==> src/rtl/fetch_pc_unit.sv <==
// Fetch-stage PC generator and IF/ID pipeline register for the dual-issue core.
// Chooses the next PC from the fetch-time prediction, redirects, stalls and halt.
module fetch_pc_unit #(
   parameter int unsigned PC_WIDTH  = 11,
   parameter int unsigned RESET_PC  = 0,
   parameter int unsigned CNT_WIDTH = 16
) (
   input  logic                 clk,
   input  logic                 reset,
   input  logic                 pred_taken_i,
   input  logic [PC_WIDTH-1:0]  pred_target_i,
   input  logic                 redirect_i,
   input  logic [PC_WIDTH-1:0]  redirect_pc_i,
   input  logic                 stall_i,
   input  logic                 halt_i,
   output logic [PC_WIDTH-1:0]  pred_pc_o,
   output logic [PC_WIDTH-1:0]  imem_addr0_o,
   output logic [PC_WIDTH-1:0]  imem_addr1_o,
   output logic                 id_valid0_o,
   output logic                 id_valid1_o,
   output logic [PC_WIDTH-1:0]  id_pc0_o,
   output logic [PC_WIDTH-1:0]  id_pc1_o,
   output logic                 id_pred_taken0_o,
   output logic [PC_WIDTH-1:0]  id_pred_target0_o,
   output logic                 halted_o,
   output logic [CNT_WIDTH-1:0] fetch_count_o,
   output logic [CNT_WIDTH-1:0] redirect_count_o
);

   typedef enum logic [1:0] {ST_BOOT, ST_RUN, ST_HALTED} state_t;

   state_t               r_state;
   logic [PC_WIDTH-1:0]  r_pc;
   logic                 r_valid0, r_valid1, r_pred_taken0, r_halted;
   logic [PC_WIDTH-1:0]  r_pc0, r_pc1, r_target0;
   logic [CNT_WIDTH-1:0] r_fetch_count, r_redirect_count;

   logic [PC_WIDTH-1:0]  w_pc_p1, w_pc_p2, w_next_pc;
   logic                 w_pred_use;
   logic [CNT_WIDTH:0]   w_fc_sum;
   logic [CNT_WIDTH-1:0] w_fc_next;

   assign w_pc_p1    = r_pc + PC_WIDTH'(1);
   assign w_pc_p2    = r_pc + PC_WIDTH'(2);
   // A taken prediction pointing at the fall-through slot is a BTB miss, not a branch.
   assign w_pred_use = pred_taken_i && (pred_target_i != w_pc_p1);
   assign w_next_pc  = w_pred_use ? pred_target_i : w_pc_p2;

   // One extra bit catches the +2 overflow so saturation still lands on all-ones.
   assign w_fc_sum  = {1'b0, r_fetch_count} + (w_pred_use ? (CNT_WIDTH+1)'(1) : (CNT_WIDTH+1)'(2));
   assign w_fc_next = w_fc_sum[CNT_WIDTH] ? '1 : w_fc_sum[CNT_WIDTH-1:0];

   always_ff @(posedge clk or negedge reset) begin
      if (!reset) begin
         r_state          <= ST_BOOT;
         r_pc             <= PC_WIDTH'(RESET_PC);
         r_valid0         <= 1'b0;
         r_valid1         <= 1'b0;
         r_pc0            <= '0;
         r_pc1            <= '0;
         r_pred_taken0    <= 1'b0;
         r_target0        <= '0;
         r_halted         <= 1'b0;
         r_fetch_count    <= '0;
         r_redirect_count <= '0;
      end else if (redirect_i) begin
         r_state  <= ST_RUN;
         r_pc     <= redirect_pc_i;
         r_valid0 <= 1'b0;
         r_valid1 <= 1'b0;
         r_halted <= 1'b0;
         if (r_redirect_count != '1)
            r_redirect_count <= r_redirect_count + CNT_WIDTH'(1);
      end else begin
         case (r_state)
            ST_BOOT: r_state <= ST_RUN;
            ST_RUN: begin
               if (halt_i) begin
                  r_state  <= ST_HALTED;
                  r_halted <= 1'b1;
                  r_valid0 <= 1'b0;
                  r_valid1 <= 1'b0;
               end else if (!stall_i) begin
                  r_pc0         <= r_pc;
                  r_pc1         <= w_pc_p1;
                  r_valid0      <= 1'b1;
                  r_valid1      <= !w_pred_use;
                  r_pred_taken0 <= w_pred_use;
                  r_target0     <= w_next_pc;
                  r_pc          <= w_next_pc;
                  r_fetch_count <= w_fc_next;
               end
            end
            default: begin
               r_valid0 <= 1'b0;
               r_valid1 <= 1'b0;
            end
         endcase
      end
   end

   assign pred_pc_o         = r_pc;
   assign imem_addr0_o      = r_pc;
   assign imem_addr1_o      = w_pc_p1;
   assign id_valid0_o       = r_valid0;
   assign id_valid1_o       = r_valid1;
   assign id_pc0_o          = r_pc0;
   assign id_pc1_o          = r_pc1;
   assign id_pred_taken0_o  = r_pred_taken0;
   assign id_pred_target0_o = r_target0;
   assign halted_o          = r_halted;
   assign fetch_count_o     = r_fetch_count;
   assign redirect_count_o  = r_redirect_count;

endmodule

==> config.mk <==
export PLATFORM = ihp-sg13g2
export DESIGN_NAME = fetch_pc_unit
export DESIGN_NICKNAME = d
export VERILOG_FILES = /design/src/rtl/fetch_pc_unit.sv
export SDC_FILE = /design/constraint.sdc
export NUM_CORES = 1
export LEC_CHECK = 0
export BUFFER_PORTS_ARGS = -buffer_cell sg13g2_buf_2
export CAP_MARGIN = 10
export CORE_MARGIN = 25
export CORE_UTILIZATION = 41
export CTS_BUF_LIST = sg13g2_buf_8
export DETAILED_ROUTE_END_ITERATION = 12
export PLACE_DENSITY = 0.63
export SYNTH_ARGS = -nofsm -noshare
export SYNTH_HDL_FRONTEND = slang
export SYNTH_SLANG_ARGS = --single-unit
==> constraint.sdc <==
create_clock -name clk -period 2.1 [get_ports clk]
set_clock_uncertainty 0.2 [all_clocks]
set_input_delay 0.105 -clock clk [delete_from_list [all_inputs] [get_ports clk]]
set_output_delay 0.105 -clock clk [all_outputs]
set_load 0.005 [all_outputs]
**Word-level counts from Yosys, hierarchy flattened**

Cells that the tools add are included.
W data, S select, Z words.

- Register bits: 82
- Input port bits: 28

- Equal/unequal tests: 8
- Reductions and logical operators: 12
- Muxes and demuxes: 21
- Bitwise gates (word level): 3
- Add/subtract/negate cells: 4

Operators by type and width:

| kind | count |
|---|---|
| $mux W11 | 5 |
| $add A16 B2 Y17 | 1 |
| $add A16 B1 Y16 const B | 1 |
| $mux W16 | 1 |
| $ne A16 B16 Y1 const B | 1 |
| $add A11 B1 Y11 const B | 1 |
| $add A11 B2 Y11 const B | 1 |
| $ne A11 B11 Y1 | 1 |
| $mux W1 | 9 |
| $reduce_and A2 Y1 | 4 |
| $mux W2 | 3 |
| $ne A2 B2 Y1 const B | 3 |
| $ne A4 B4 Y1 const B | 1 |
| $pmux W1 S2 | 2 |
| $pmux W2 S2 | 1 |
| $reduce_and A4 Y1 | 1 |
| $reduce_bool A2 Y1 | 2 |
| $ne A3 B3 Y1 const B | 1 |
| $not A1 Y1 | 3 |
| $reduce_and A3 Y1 | 1 |
| $reduce_bool A3 Y1 | 1 |
| $eq A2 B1 Y1 const B | 1 |
| $logic_not A2 Y1 | 1 |
| $logic_and A1 B1 Y1 | 1 |
| $logic_not A1 Y1 | 1 |

**Logic depth before layout (Yosys ltp)**

Gate-level depths: netlist of run 1.

- Depth after elaboration: 8
- Gate-level depth with buffers: 11
- Depth with buffers taken out: 7

**Least setup slack after synthesis of run 1**

Ideal clock, no wire load.

- Path kind: register -> register
- Start point: register r_pc[2], in the netlist imem_addr0_o[2]
- End point: register r_pc[0], in the netlist imem_addr0_o[0]
- Cell stages (with the launch flop): 12
- Path buffers: 4
- Data required time: 1.776 ns
- Arrival: 1.533 ns
- Path slack: 0.243 ns
- Clock period less this slack: 1.857 ns
- Cell sequence: dfrbpq_1 -> buf_8 -> nand4_1 -> buf_4 -> nor3_2 -> xnor2_1 -> mux2_1 -> nand4_1 -> buf_4 -> buf_16 -> and4_1 -> or4_1

- Longest elaborated chain between the ends: 8

Ends and longest elaborated chain:

| element | RTL line | text |
|---|---|---|
| start: declaration | 33 | `logic [PC_WIDTH-1:0] r_pc;` |
| start signal: assignment | 56 | `r_pc <= PC_WIDTH'(RESET_PC);` |
| start signal: assignment | 68 | `r_pc <= redirect_pc_i;` |
| start signal: assignment | 90 | `r_pc <= w_next_pc;` |
| $add A11 B1 Y11 | 43 | `assign w_pc_p1 = r_pc + PC_WIDTH'(1);` |
| $ne A11 B11 Y1 | 46 | `assign w_pred_use = pred_taken_i && (pred_target_i != w_pc_p1);` |
| $logic_and A1 B1 Y1 | 46 |  |
| $mux W11 | 47 | `assign w_next_pc = w_pred_use ? pred_target_i : w_pc_p2;` |
| $mux W11 | 83 | `end else if (!stall_i) begin` |
| $mux W11 | 78 | `if (halt_i) begin` |
| $mux W11 | 75 | `case (r_state)` |
| $mux W11 | 66 | `end else if (redirect_i) begin` |

No other way between the ends. The select of a mux whose other input is x is not followed.
A chain may end at the register's enable or synchronous reset.

**Worst setup path after layout of run 1**

- Start point: register r_pc[3], in the netlist imem_addr0_o[3]
- End point: register r_pc[0], in the netlist imem_addr0_o[0]

The elaborated chain is that of the path after synthesis.

==> impl_metrics.yaml, run 1 <==
place:
  io_buffer_count: 129
  gp_congestion: 0.5611
  place_ws_ps: -37.85
  dpl_cell_area_sq_mm: 0.009335
  hpwl_um: 15160
final_layout:
  num-fill-cells: 1146
  post-route-util: 0.5142
  area_growth_pct: 23.27
  antennaDiodeCount: 0
  nNetsFinal: 680
  fin_area_sq_mm: 0.01015
  drive_gt1_frac: 0.2470
outcome:
  violations: "fanout limit"
  status: "finished with violations"
worst_setup_path:
  cp.arrival_ps: 1880
  critical_path.max_fanout: 7
  crit_path_start_kind: "flop"
  crit_family: "simple AND/OR/NAND/NOR gates"
  timing.critical_path.to_type: "flop"
  r2r_start: "imem_addr0_o[3]$_DFFE_PN0P_"
  slowest_delay_ps: 200
  required_ps: 2010
  path_buf_inv: 5
  crit_start: "imem_addr0_o[3]$_DFFE_PN0P_"
  cp_cell_sequence: "nand4_1 -> buf_2 -> nor3_2 -> buf_2 -> a22oi_1 -> nor3_1 -> nand4_1 -> buf_2 -> buf_8 -> buf_1 -> and4_1 -> or4_1"
  critPathKind: "reg -> reg"
  path_common_cell: "buf_2"
  cp_slowest_cell: "dfrbpq_2"
pwr:
  swShare: 0.2118
  cellLeakagePower_nw: 659.5
  pwr-share-comb: 0.171
  peakVddDrop_uv: 4883
  p_clk_frac: 0.233
  p_sw_uw: 954.4
  power.internal_mw: 3.551
  seqPwrFrac: 0.596
  power_density_mw_per_mm2: 444.1
die:
  core_area_sq_mm: 0.01974
  pin_count: 130
  rows: 37
  initial_core_util: 0.4171
  num_tap_cells: 0
  die_h_um: 191.7
  die_w_um: 191.7
  dieArea_sq_mm: 0.03675
yosys:
  syn_area_sq_mm: 0.008232
  ys.flop_type: "dfrbpq_1"
  netlist_top_cells_count: "dfrbpq_1 (82), nand2_1 (49), mux2_1 (41)"
  synthCells: 474
  synth-seq-cells: 82
  yosysMostFrequentCell: "dfrbpq_1"
  synth_top_area_cell: "dfrbpq_1"
  ys_warn_count: 1
  synth-seq-area-share: 0.4880
  synth_area_per_cell_sq_um: 17.37
  synth_nets: 502
  synth_top_area_frac: 0.4880
  ys_types: 32
  synthTopCellsByArea: "dfrbpq_1 (49%), mux2_1 (9.0%), xnor2_1 (5.1%)"
detailed_routing:
  drtAntennaViolNets: 0
  viasPerCell: 5.861
  drc: 0
  drt_wl_total_um: 19290
  first_pass_iters: 4
  vias: 3892
  drt_iter0_markers: 195
  wl_per_cell_um: 29.05
min_path:
  hp-start: "pred_target_i[4]"
  hold_class: "in -> reg"
timing:
  holdWs_ps: 16.59
  max-slew-margin-rel: 0.8721
  setup_violations: 0
  drv_fanout: 1
  clock.fmax_mhz: 507.1
  drv_slew: 0
  period_minus_slack_ps: 1972
  setup_tns_ps: 0
  finalHoldViolCount: 0
  min_period_over_period: 0.9391
  fin_ws_ps: 127.9
  worst_pin_slew_ps: 320.8
grt:
  grt_max_degree: 17
  grt_overflow_total: 0
  grt_pass1_vias: 4106
  grt_pass1_wl_um: 29020
  antenna_found_initial: 0
  grt_util_all_layers: 0.07030
cts:
  clkLatencyLatePin_ps: 230
  clockBufferDepth: 2
  cts_tree: "built"
  clk_pin_slew_worst_paths_ps: 30
  htreeDepth: 4
  cts_buffers: 17
  cts.sinks: 82
  cts-root-buf: "buf_8"
flow_run:
  cap_viol_max_count: 0
[cell families (layout without fill, tap and decap cells)]
kind of cell	after synthesis	count (layout)	synth area share
AOI/OAI and AO/OA	91	91	0.1123
xor gates and xnor gates	36	36	0.06348
buffers and inverters	62	252	0.06921
DFF	82	82	0.4880
muxes	41	41	0.09037
and+or+nand+nor	162	162	0.1766
[layer usage]
layer | track usage | wire length, um | up-vias
Metal1 | - | - | 2057
Metal2 | 0.1686 | 9779 | 1765
Metal3 | 0.1179 | 9141 | 70
Metal4 | 0 | 371 | 0
Metal5 | 0 | 0 | -
[area by class of cell]
type / count / area, sq um / share of cell area
inverter: 15 / 81.65 / 0.008046
clock inverter: 14 / 76.20 / 0.007509
timing repair buffer: 206 / 1921 / 0.1893
clock buffer: 17 / 401.0 / 0.03951
multi-input combinational: 330 / 3645 / 0.3592
sequential: 82 / 4023 / 0.3964
[path summary, 6_finish.rpt]
check	end	slack (ps)	depth (start not counted)
worst max-delay path	imem_addr0_o[0]$_DFFE_PN0P_	130	12
worst min-delay path	id_pred_target0_o[4]$_DFFE_PN0P_	20	4
worst max register to register	imem_addr0_o[0]$_DFFE_PN0P_	130	12
worst min register to register	id_pred_target0_o[4]$_DFFE_PN0P_	80	2
max in group asynchronous	id_pc1_o[0]$_DFFE_PN0P_	800	5
min in group asynchronous	redirect_count_o[10]$_DFFE_PN0P_	260	2
[placed cells by master, fill, tap and decap left out, types with 3 or more instances in the layout]
master and instances:
buf_2 141, and2_1 11, nand4_1 9, xnor2_1 29, nand2_1 49, buf_8 18, nand2b_1 8, dfrbpq_2 3
nand3b_1 3, buf_1 47, xor2_1 7, a21o_1 14, dlygate4sd3_1 17, nand3_1 17, nor3_1 6, nor4_1 4
and4_1 9, nor2b_1 13, and3_1 3, nor2_1 24, mux2_1 41, dfrbpq_1 79, o21ai_1 28, a22oi_1 15
a221oi_1 3, a21oi_1 30, inv_1 29
[worst reg2reg max path: stages, from the launching register on]
cell	delay (ps)
dfrbpq_2	200
nand4_1	150
buf_2	150
nor3_2	120
buf_2	130
a22oi_1	70
nor3_1	110
nand4_1	110
buf_2	110
buf_8	80
buf_1	100
and4_1	120
or4_1	200
[through the flow]
stage | power [mW] | instances
finish | 4.506 | 664
global route | 4.711 | 664
CTS | 4.544 | 660
detailed placement | 3.469 | 611
global placement | 3.452 | 611
floorplan | 3.031 | 474
[power by group through the flow]
stage	Sequential, mW	Combinational (mW)	Clock, mW
after floorplan	2.67	0.359	0
after global placement	2.69	0.760	0
after detailed placement	2.71	0.763	0
after CTS	2.69	0.789	1.07
after global routing	2.72	0.856	1.14
final	2.69	0.770	1.05
[repair_timing]
action,CTS,global route
pin swaps,1,3
resized for setup,1,9
cloned,0,0
hold buffers,17,0
setup endpoints to repair,11,35
hold endpoints to repair,23,0
setup buffers,1,4
[state kept, by name (all words and copies together) (netlist names)]
| signal | cells |
|---|---|
| fetch_count_o | 16 |
| redirect_count_o | 16 |
| id_pc0_o | 11 |
| id_pc1_o | 11 |
| id_pred_target0_o | 11 |
| imem_addr0_o | 11 |
| r_state | 2 |
| halted_o | 1 |
| id_pred_taken0_o | 1 |
| id_valid0_o | 1 |
| id_valid1_o | 1 |
No activity file was read; power rests on OpenSTA's default activity.
==> run 2: changes to the inputs <==
--- a/config.mk
+++ b/config.mk
@@ -7,7 +7,7 @@
 export LEC_CHECK = 0
 export BUFFER_PORTS_ARGS = -buffer_cell sg13g2_buf_2
 export CAP_MARGIN = 10
-export CORE_MARGIN = 25
+export CORE_MARGIN = 24
 export CORE_UTILIZATION = 41
 export CTS_BUF_LIST = sg13g2_buf_8
 export DETAILED_ROUTE_END_ITERATION = 12
==> run 2 against run 1 <==
Compared with the run above:
- the flow still finishes with violations (fanout limit)
- combinational power about the same
- maximum frequency up 0.46%
- setup slack gained 9.0 ps
- count of clock-buffer cells in the layout is the same
- via count grew 2.1%
- sequential share of layout area is 0.11 points lower
- clock power hardly changed
- design area up 0.23%
- critical path type unchanged
- largest power group unchanged
- highest routed layer unchanged
==> impl_metrics.yaml, run 2 (same netlist as run 1, synthesis figures left out) <==
worst_setup_path:
  timing.critical_path.to_type: "flop"
  r2r_cells: 11
  cp.depth: 11
  r2r-end: "fetch_count_o[3]$_DFFE_PN0P_"
  path_buf_inv: 4
  required_ps: 2010
  slowest_delay_ps: 200
  crit_family: "buffers and inverters"
  crit_start: "imem_addr0_o[3]$_DFFE_PN0P_"
  cp-endpoint: "fetch_count_o[3]$_DFFE_PN0P_"
  cp_slowest_cell: "dfrbpq_1"
  crit_path_start_kind: "flop"
  r2r_start: "imem_addr0_o[3]$_DFFE_PN0P_"
  critical_path.max_fanout: 8
  critPathKind: "reg -> reg"
  r2r_setup_slack_ps: 140
  cp_cell_sequence: "nand4_1 -> buf_4 -> buf_1 -> o21ai_1 -> a21oi_1 -> nor4_1 -> nand4_1 -> buf_2 -> buf_1 -> a21oi_1 -> mux2_1"
  cp.arrival_ps: 1870
cts:
  clk_pin_slew_worst_paths_ps: 30
  clkLatencyLatePin_ps: 230
  cts_tree: "built"
  htreeDepth: 4
  cts-root-buf: "buf_8"
  cts_buffers: 17
  clockBufferDepth: 2
  cts.sinks: 82
pwr:
  cellLeakagePower_nw: 624.0
  peakVddDrop_uv: 7640
  power_density_mw_per_mm2: 442.3
place:
  gp_congestion: 0.5387
  io_buffer_count: 129
  hpwl_um: 15370
  dpl_cell_area_sq_mm: 0.009362
  place_ws_ps: 3.703
min_path:
  hold_class: "in -> reg"
final_layout:
  final_common_cell: "buf_2"
  fin_area_sq_mm: 0.01017
  nNetsFinal: 684
  layout_common_cells: "buf_2 (136), dfrbpq_1 (80), buf_1 (54)"
  drive_gt1_frac: 0.2395
  antennaDiodeCount: 0
  area_growth_pct: 23.56
timing:
  drv_slew: 0
  drv_fanout: 1
  rsz0062_at_grt: "no"
  max-slew-margin-rel: 0.8586
  period_minus_slack_ps: 1963
  finalHoldViolCount: 0
  worst_pin_slew_ps: 354.5
  clock.fmax_mhz: 509.4
  fin_ws_ps: 136.9
  min_period_over_period: 0.9348
  setup_tns_ps: 0
  setup_violations: 0
die:
  dieArea_sq_mm: 0.03598
  die_w_um: 189.7
  pin_count: 130
  num_tap_cells: 0
  initial_core_util: 0.4272
  die_h_um: 189.7
  rows: 36
  core_area_sq_mm: 0.01927
detailed_routing:
  first_pass_iters: 4
  drt_iter0_markers: 243
  vias: 3975
  viasPerCell: 5.951
  wl_per_cell_um: 28.90
  drtAntennaViolNets: 0
  drt_wl_total_um: 19310
  drc: 0
grt:
  grt_pass1_vias: 4123
  grt_overflow_total: 0
  grt_pass1_wl_um: 29210
  antenna_found_initial: 0
  grt_max_degree: 17
  grt_util_all_layers: 0.07171
flow_run:
  cap_viol_max_count: 0
outcome:
  violations: "fanout limit"
  status: "finished with violations"
run 2: worst min path at each step:
| stage | start | slack (ps) | cells past startpoint | endpoint |
|---|---|---|---|---|
| floorplan | reset | 2 | 0 | fetch_count_o[0]$_DFFE_PN0P_ |
| global placement | id_pred_target0_o[9]$_DFFE_PN0P_ | 70 | 2 | id_pred_target0_o[9]$_DFFE_PN0P_ |
| detailed placement | id_pc1_o[0]$_DFFE_PN0P_ | 80 | 2 | id_pc1_o[0]$_DFFE_PN0P_ |
| CTS | pred_target_i[10] | 3 | 4 | id_pred_target0_o[10]$_DFFE_PN0P_ |
| global route | pred_target_i[10] | 10 | 4 | id_pred_target0_o[10]$_DFFE_PN0P_ |
| finish | pred_target_i[10] | 10 | 4 | id_pred_target0_o[10]$_DFFE_PN0P_ |
run 2: worst reg2reg max path, stage by stage, from the launching register on:
cell and delay, ps:
dfrbpq_1 200, nand4_1 150, buf_4 130, buf_1 80, o21ai_1 90, a21oi_1 80, nor4_1 160, nand4_1 170
buf_2 160, buf_1 130, a21oi_1 110, mux2_1 190
run 2: metrics by stage:
step             util  total power, mW  hold slack (ps)  cells
2_1_floorplan       -            3.031            2.008    474
3_5_place_dp   0.4859            3.473            79.99    616
5_1_grt        0.5279            4.710            14.99    668
6_report       0.5279            4.499            14.67    668
4_1_cts        0.5250            4.546            3.136    664
3_3_place_gp   0.4859            3.448            72.94    616
run 2: power breakdown:
group | total, mW | internal [mW] | switching (mW)
sequential | 2.69 | 2.52 | 0.163
clock | 1.04 | 0.609 | 0.430
combinational | 0.772 | 0.420 | 0.352
run 2: layout make-up:
type,count,area [sq um]
sequential,82,4021
fill,1124,9097
timing repair buffer,210,1947
clock buffer,17,401.0
multi-input combinational,330,3645
clock inverter,14,76.20
inverter,15,81.65
run 2: layer usage:
metal,up-vias,global-route usage,part of all wire,wire (um)
Metal1,2070,-,-,-
Metal4,0,0.0007399,0.026,506
Metal3,81,0.1171,0.46,8897
Metal2,1824,0.1754,0.51,9903
Metal5,-,0,0,0
run 2: what timing repair did:
action,4_1_cts,5_1_grt
endpoints found under the hold margin,22,0
hold buffers,17,0
resized for setup,0,9
setup endpoints to repair,0,27
setup buffers,0,4
==> run 3: changes to the inputs <==
--- a/config.mk
+++ b/config.mk
@@ -5,13 +5,14 @@
 export SDC_FILE = /design/constraint.sdc
 export NUM_CORES = 1
 export LEC_CHECK = 0
+export ABC_AREA = 1
 export BUFFER_PORTS_ARGS = -buffer_cell sg13g2_buf_2
 export CAP_MARGIN = 10
 export CORE_MARGIN = 24
 export CORE_UTILIZATION = 41
-export CTS_BUF_LIST = sg13g2_buf_8
+export CTS_BUF_LIST = sg13g2_buf_2 sg13g2_buf_4 sg13g2_buf_8
 export DETAILED_ROUTE_END_ITERATION = 12
-export PLACE_DENSITY = 0.63
+export PLACE_DENSITY = 0.64
 export SYNTH_ARGS = -nofsm -noshare
 export SYNTH_HDL_FRONTEND = slang
 export SYNTH_SLANG_ARGS = --single-unit
==> constraint.sdc (replaced) <==
create_clock -name clk -period 2.3 [get_ports clk]
set_clock_uncertainty 0.2 [all_clocks]
set_input_delay 0.115 -clock clk [delete_from_list [all_inputs] [get_ports clk]]
set_output_delay 0.115 -clock clk [all_outputs]
set_load 0.005 [all_outputs]
==> run 3 against run 2 <==
Compared with the run above:
- the flow still finishes with violations (fanout limit)
- sequential share of layout area is 1.9 points higher
- count of clock-buffer cells in the layout stayed put
- critical path depth is 6 higher
- die area is 8.2% lower
- maximum frequency is 12% lower
- flip-flop and latch count stayed put
- global-route usage is 0.14 points higher
- register-to-register slack worse by 80 ps
- synthesized cell count is 1.7% lower
- sequential power is 6% lower
- final cell count is 2.5% higher
- largest cell class unchanged
- largest power group unchanged
==> impl_metrics.yaml, run 3 <==
outcome:
  status: "finished with violations"
  violations: "fanout limit"
die:
  pin_count: 130
  die_h_um: 181.8
  core_area_sq_mm: 0.01715
  die_w_um: 181.8
  num_tap_cells: 0
  dieArea_sq_mm: 0.03304
  rows: 34
  initial_core_util: 0.4278
yosys:
  syn_area_sq_mm: 0.007337
  netlist_top_cells_count: "nand2_1 (119), dfrbpq_1 (82), inv_1 (58)"
  synth-seq-area-share: 0.5475
  synthCells: 466
  ys_warn_count: 1
  ys_types: 27
  synth_top_area_cell: "dfrbpq_1"
  synthTopCellsByArea: "dfrbpq_1 (55%), nand2_1 (12%), nand3_1 (4.3%)"
  synth_top_area_frac: 0.5475
  synth_area_per_cell_sq_um: 15.75
  yosysMostFrequentCell: "nand2_1"
  ys.flop_type: "dfrbpq_1"
  synth_nets: 494
  synth-seq-cells: 82
worst_setup_path:
  critical_path.max_fanout: 7
  r2r_cells: 17
  cp-endpoint: "fetch_count_o[12]$_DFFE_PN0P_"
  r2r_start: "imem_addr0_o[2]$_DFFE_PN0P_"
  crit_path_start_kind: "flop"
  critPathKind: "reg -> reg"
  r2r-end: "fetch_count_o[12]$_DFFE_PN0P_"
  cp.arrival_ps: 2260
  timing.critical_path.to_type: "flop"
  crit_start: "imem_addr0_o[2]$_DFFE_PN0P_"
  required_ps: 2320
  r2r_setup_slack_ps: 60
cts:
  cts.sinks: 82
  cts_buffers: 17
  cts-root-buf: "buf_4"
  cts_tree: "built"
  clk_pin_slew_worst_paths_ps: 40
  clockBufferDepth: 2
  htreeDepth: 4
  clkLatencyLatePin_ps: 340
pwr:
  pwr-share-comb: 0.193
  power.internal_mw: 3.350
  p_sw_uw: 928.7
  seqPwrFrac: 0.588
  power_density_mw_per_mm2: 440.0
  swShare: 0.2170
  peakVddDrop_uv: 5725
  cellLeakagePower_nw: 522.2
  p_clk_frac: 0.219
timing:
  rsz0062_at_grt: "yes"
  clock.fmax_mhz: 446.1
  setup_violations: 0
  setup_tns_ps: 0
  max-slew-margin-rel: 0.9034
  min_period_over_period: 0.9745
  finalHoldViolCount: 0
  period_minus_slack_ps: 2241
  drv_fanout: 1
  worst_pin_slew_ps: 242.1
  drv_slew: 0
final_layout:
  antennaDiodeCount: 0
  post-route-util: 0.5671
  num-fill-cells: 970
  layout_common_cells: "buf_2 (131), nand2_1 (113), dfrbpq_1 (78)"
  drive_gt1_frac: 0.2555
  nNetsFinal: 701
  area_growth_pct: 32.54
  final_common_cell: "buf_2"
  fin_area_sq_mm: 0.009725
  finalNonFillerCells: 685
detailed_routing:
  viasPerCell: 5.388
  vias: 3691
  drt-metal2-wl_um: 9187
  drt_iter0_markers: 190
  wl_metal3_um: 8445
  first_pass_iters: 4
  drt_wl_total_um: 17910
  drtAntennaViolNets: 0
  wl_per_cell_um: 26.15
  routed-wl-metal4_um: 277
  drc: 0
min_path:
  hold_class: "reg -> reg"
place:
  gp_congestion: 0.5619
  dpl_cell_area_sq_mm: 0.008578
  io_buffer_count: 129
  hpwl_um: 14230
  dp_cells: 610
grt:
  grt_pass1_vias: 3881
  antenna_found_initial: 0
  grt_max_degree: 17
  grt_util_all_layers: 0.07307
  grt_overflow_total: 0
  grt_pass1_wl_um: 27230
flow_run:
  cap_viol_max_count: 0
## run 3: changes by cell type in the layout (fill, tap and decap cells not counted), moves of 12 or more
| cell | change |
|---|---|
| mux2_1 | -33 |
| nand3_1 | +18 |
| nand2_1 | +64 |
| dlygate4sd3_1 | +14 |
| inv_1 | +42 |
| a21o_1 | -12 |
| a21oi_1 | -20 |
## run 3: area by class of cell
| type | count | area (sq um) | share of cell area |
|---|---|---|---|
| inverter | 58 | 317.5 | 0.03265 |
| multi-input combinational | 300 | 2829 | 0.2909 |
| sequential | 82 | 4024 | 0.4138 |
| clock buffer | 17 | 391.9 | 0.04030 |
| clock inverter | 14 | 76.20 | 0.007836 |
| timing repair buffer | 214 | 2087 | 0.2146 |
## run 3: cells by family (layout without fill, tap and decap cells)
| group | Yosys count | count (layout) | synth area share |
|---|---|---|---|
| AOI/OAI and AO/OA | 56 | 56 | 0.07338 |
| xor gates and xnor gates | 32 | 32 | 0.06331 |
| buffers and inverters | 84 | 303 | 0.07419 |
| DFF | 82 | 82 | 0.5475 |
| muxes | 9 | 9 | 0.02250 |
| and+or+nand+nor | 203 | 203 | 0.2191 |
## run 3: per-stage QoR
stage               setup slack (ps)  power, mW  hold slack, ps
CTS                           -3.598      4.305           90.90
global placement               104.0      3.313           73.67
finish                         58.54      4.279           87.97
detailed placement            -27.08      3.332           78.68
floorplan                      319.0      2.861          -11.32
global route                  -118.0      4.500           111.0
## run 3: repair_timing
item	in CTS	in global routing
gates resized for setup	0	23
pin swaps	1	17
setup endpoints to repair	4	48
setup buffers	3	10
hold buffers	31	0
hold endpoints to repair	45	0
## run 3: worst min-delay path by stage
stage / startpoint / cells after the start / slack (ps) / end
after CTS: redirect_count_o[11]$_DFFE_PN0P_ / 1 / 90 / redirect_count_o[11]$_DFFE_PN0P_
after floorplan: halt_i / 1 / -10 / r_state[0]$_DFFE_PN0P_
after detailed placement: redirect_count_o[9]$_DFFE_PN0P_ / 1 / 80 / redirect_count_o[9]$_DFFE_PN0P_
final: redirect_count_o[11]$_DFFE_PN0P_ / 1 / 90 / redirect_count_o[11]$_DFFE_PN0P_
after global routing: id_pc0_o[5]$_DFFE_PN0P_ / 2 / 110 / id_pc0_o[5]$_DFFE_PN0P_
after global placement: halt_i / 2 / 70 / r_state[0]$_DFFE_PN0P_
## run 3: layer usage
layer | share of wire | GRT usage | vias to the layer above
Metal5 | 0 | 0 | -
Metal4 | 0.015 | 0 | 0
Metal3 | 0.47 | 0.1223 | 60
Metal2 | 0.51 | 0.1755 | 1666
Metal1 | - | - | 1965
## run 3: worst max-delay path: stages (launching register included)
cell	delay, ps
dfrbpq_2	200
nand3_1	150
nor2_2	150
buf_1	120
nand2_2	60
xnor2_1	120
xnor2_1	110
nand2_1	70
nor2_2	80
nand3_1	120
nand3_1	90
nand3_1	90
buf_4	110
nor2b_2	130
nand3_1	150
nand2_1	70
nand2_1	60
nand2_1	30
## run 3: power groups by stage
stage               logic (mW)  registers (mW)  clock network, mW
floorplan                0.346            2.52                  0
global placement         0.788            2.53                  0
detailed placement       0.799            2.53                  0
CTS                      0.835            2.52              0.953
global route             0.928            2.55               1.02
finish                   0.826            2.52              0.938
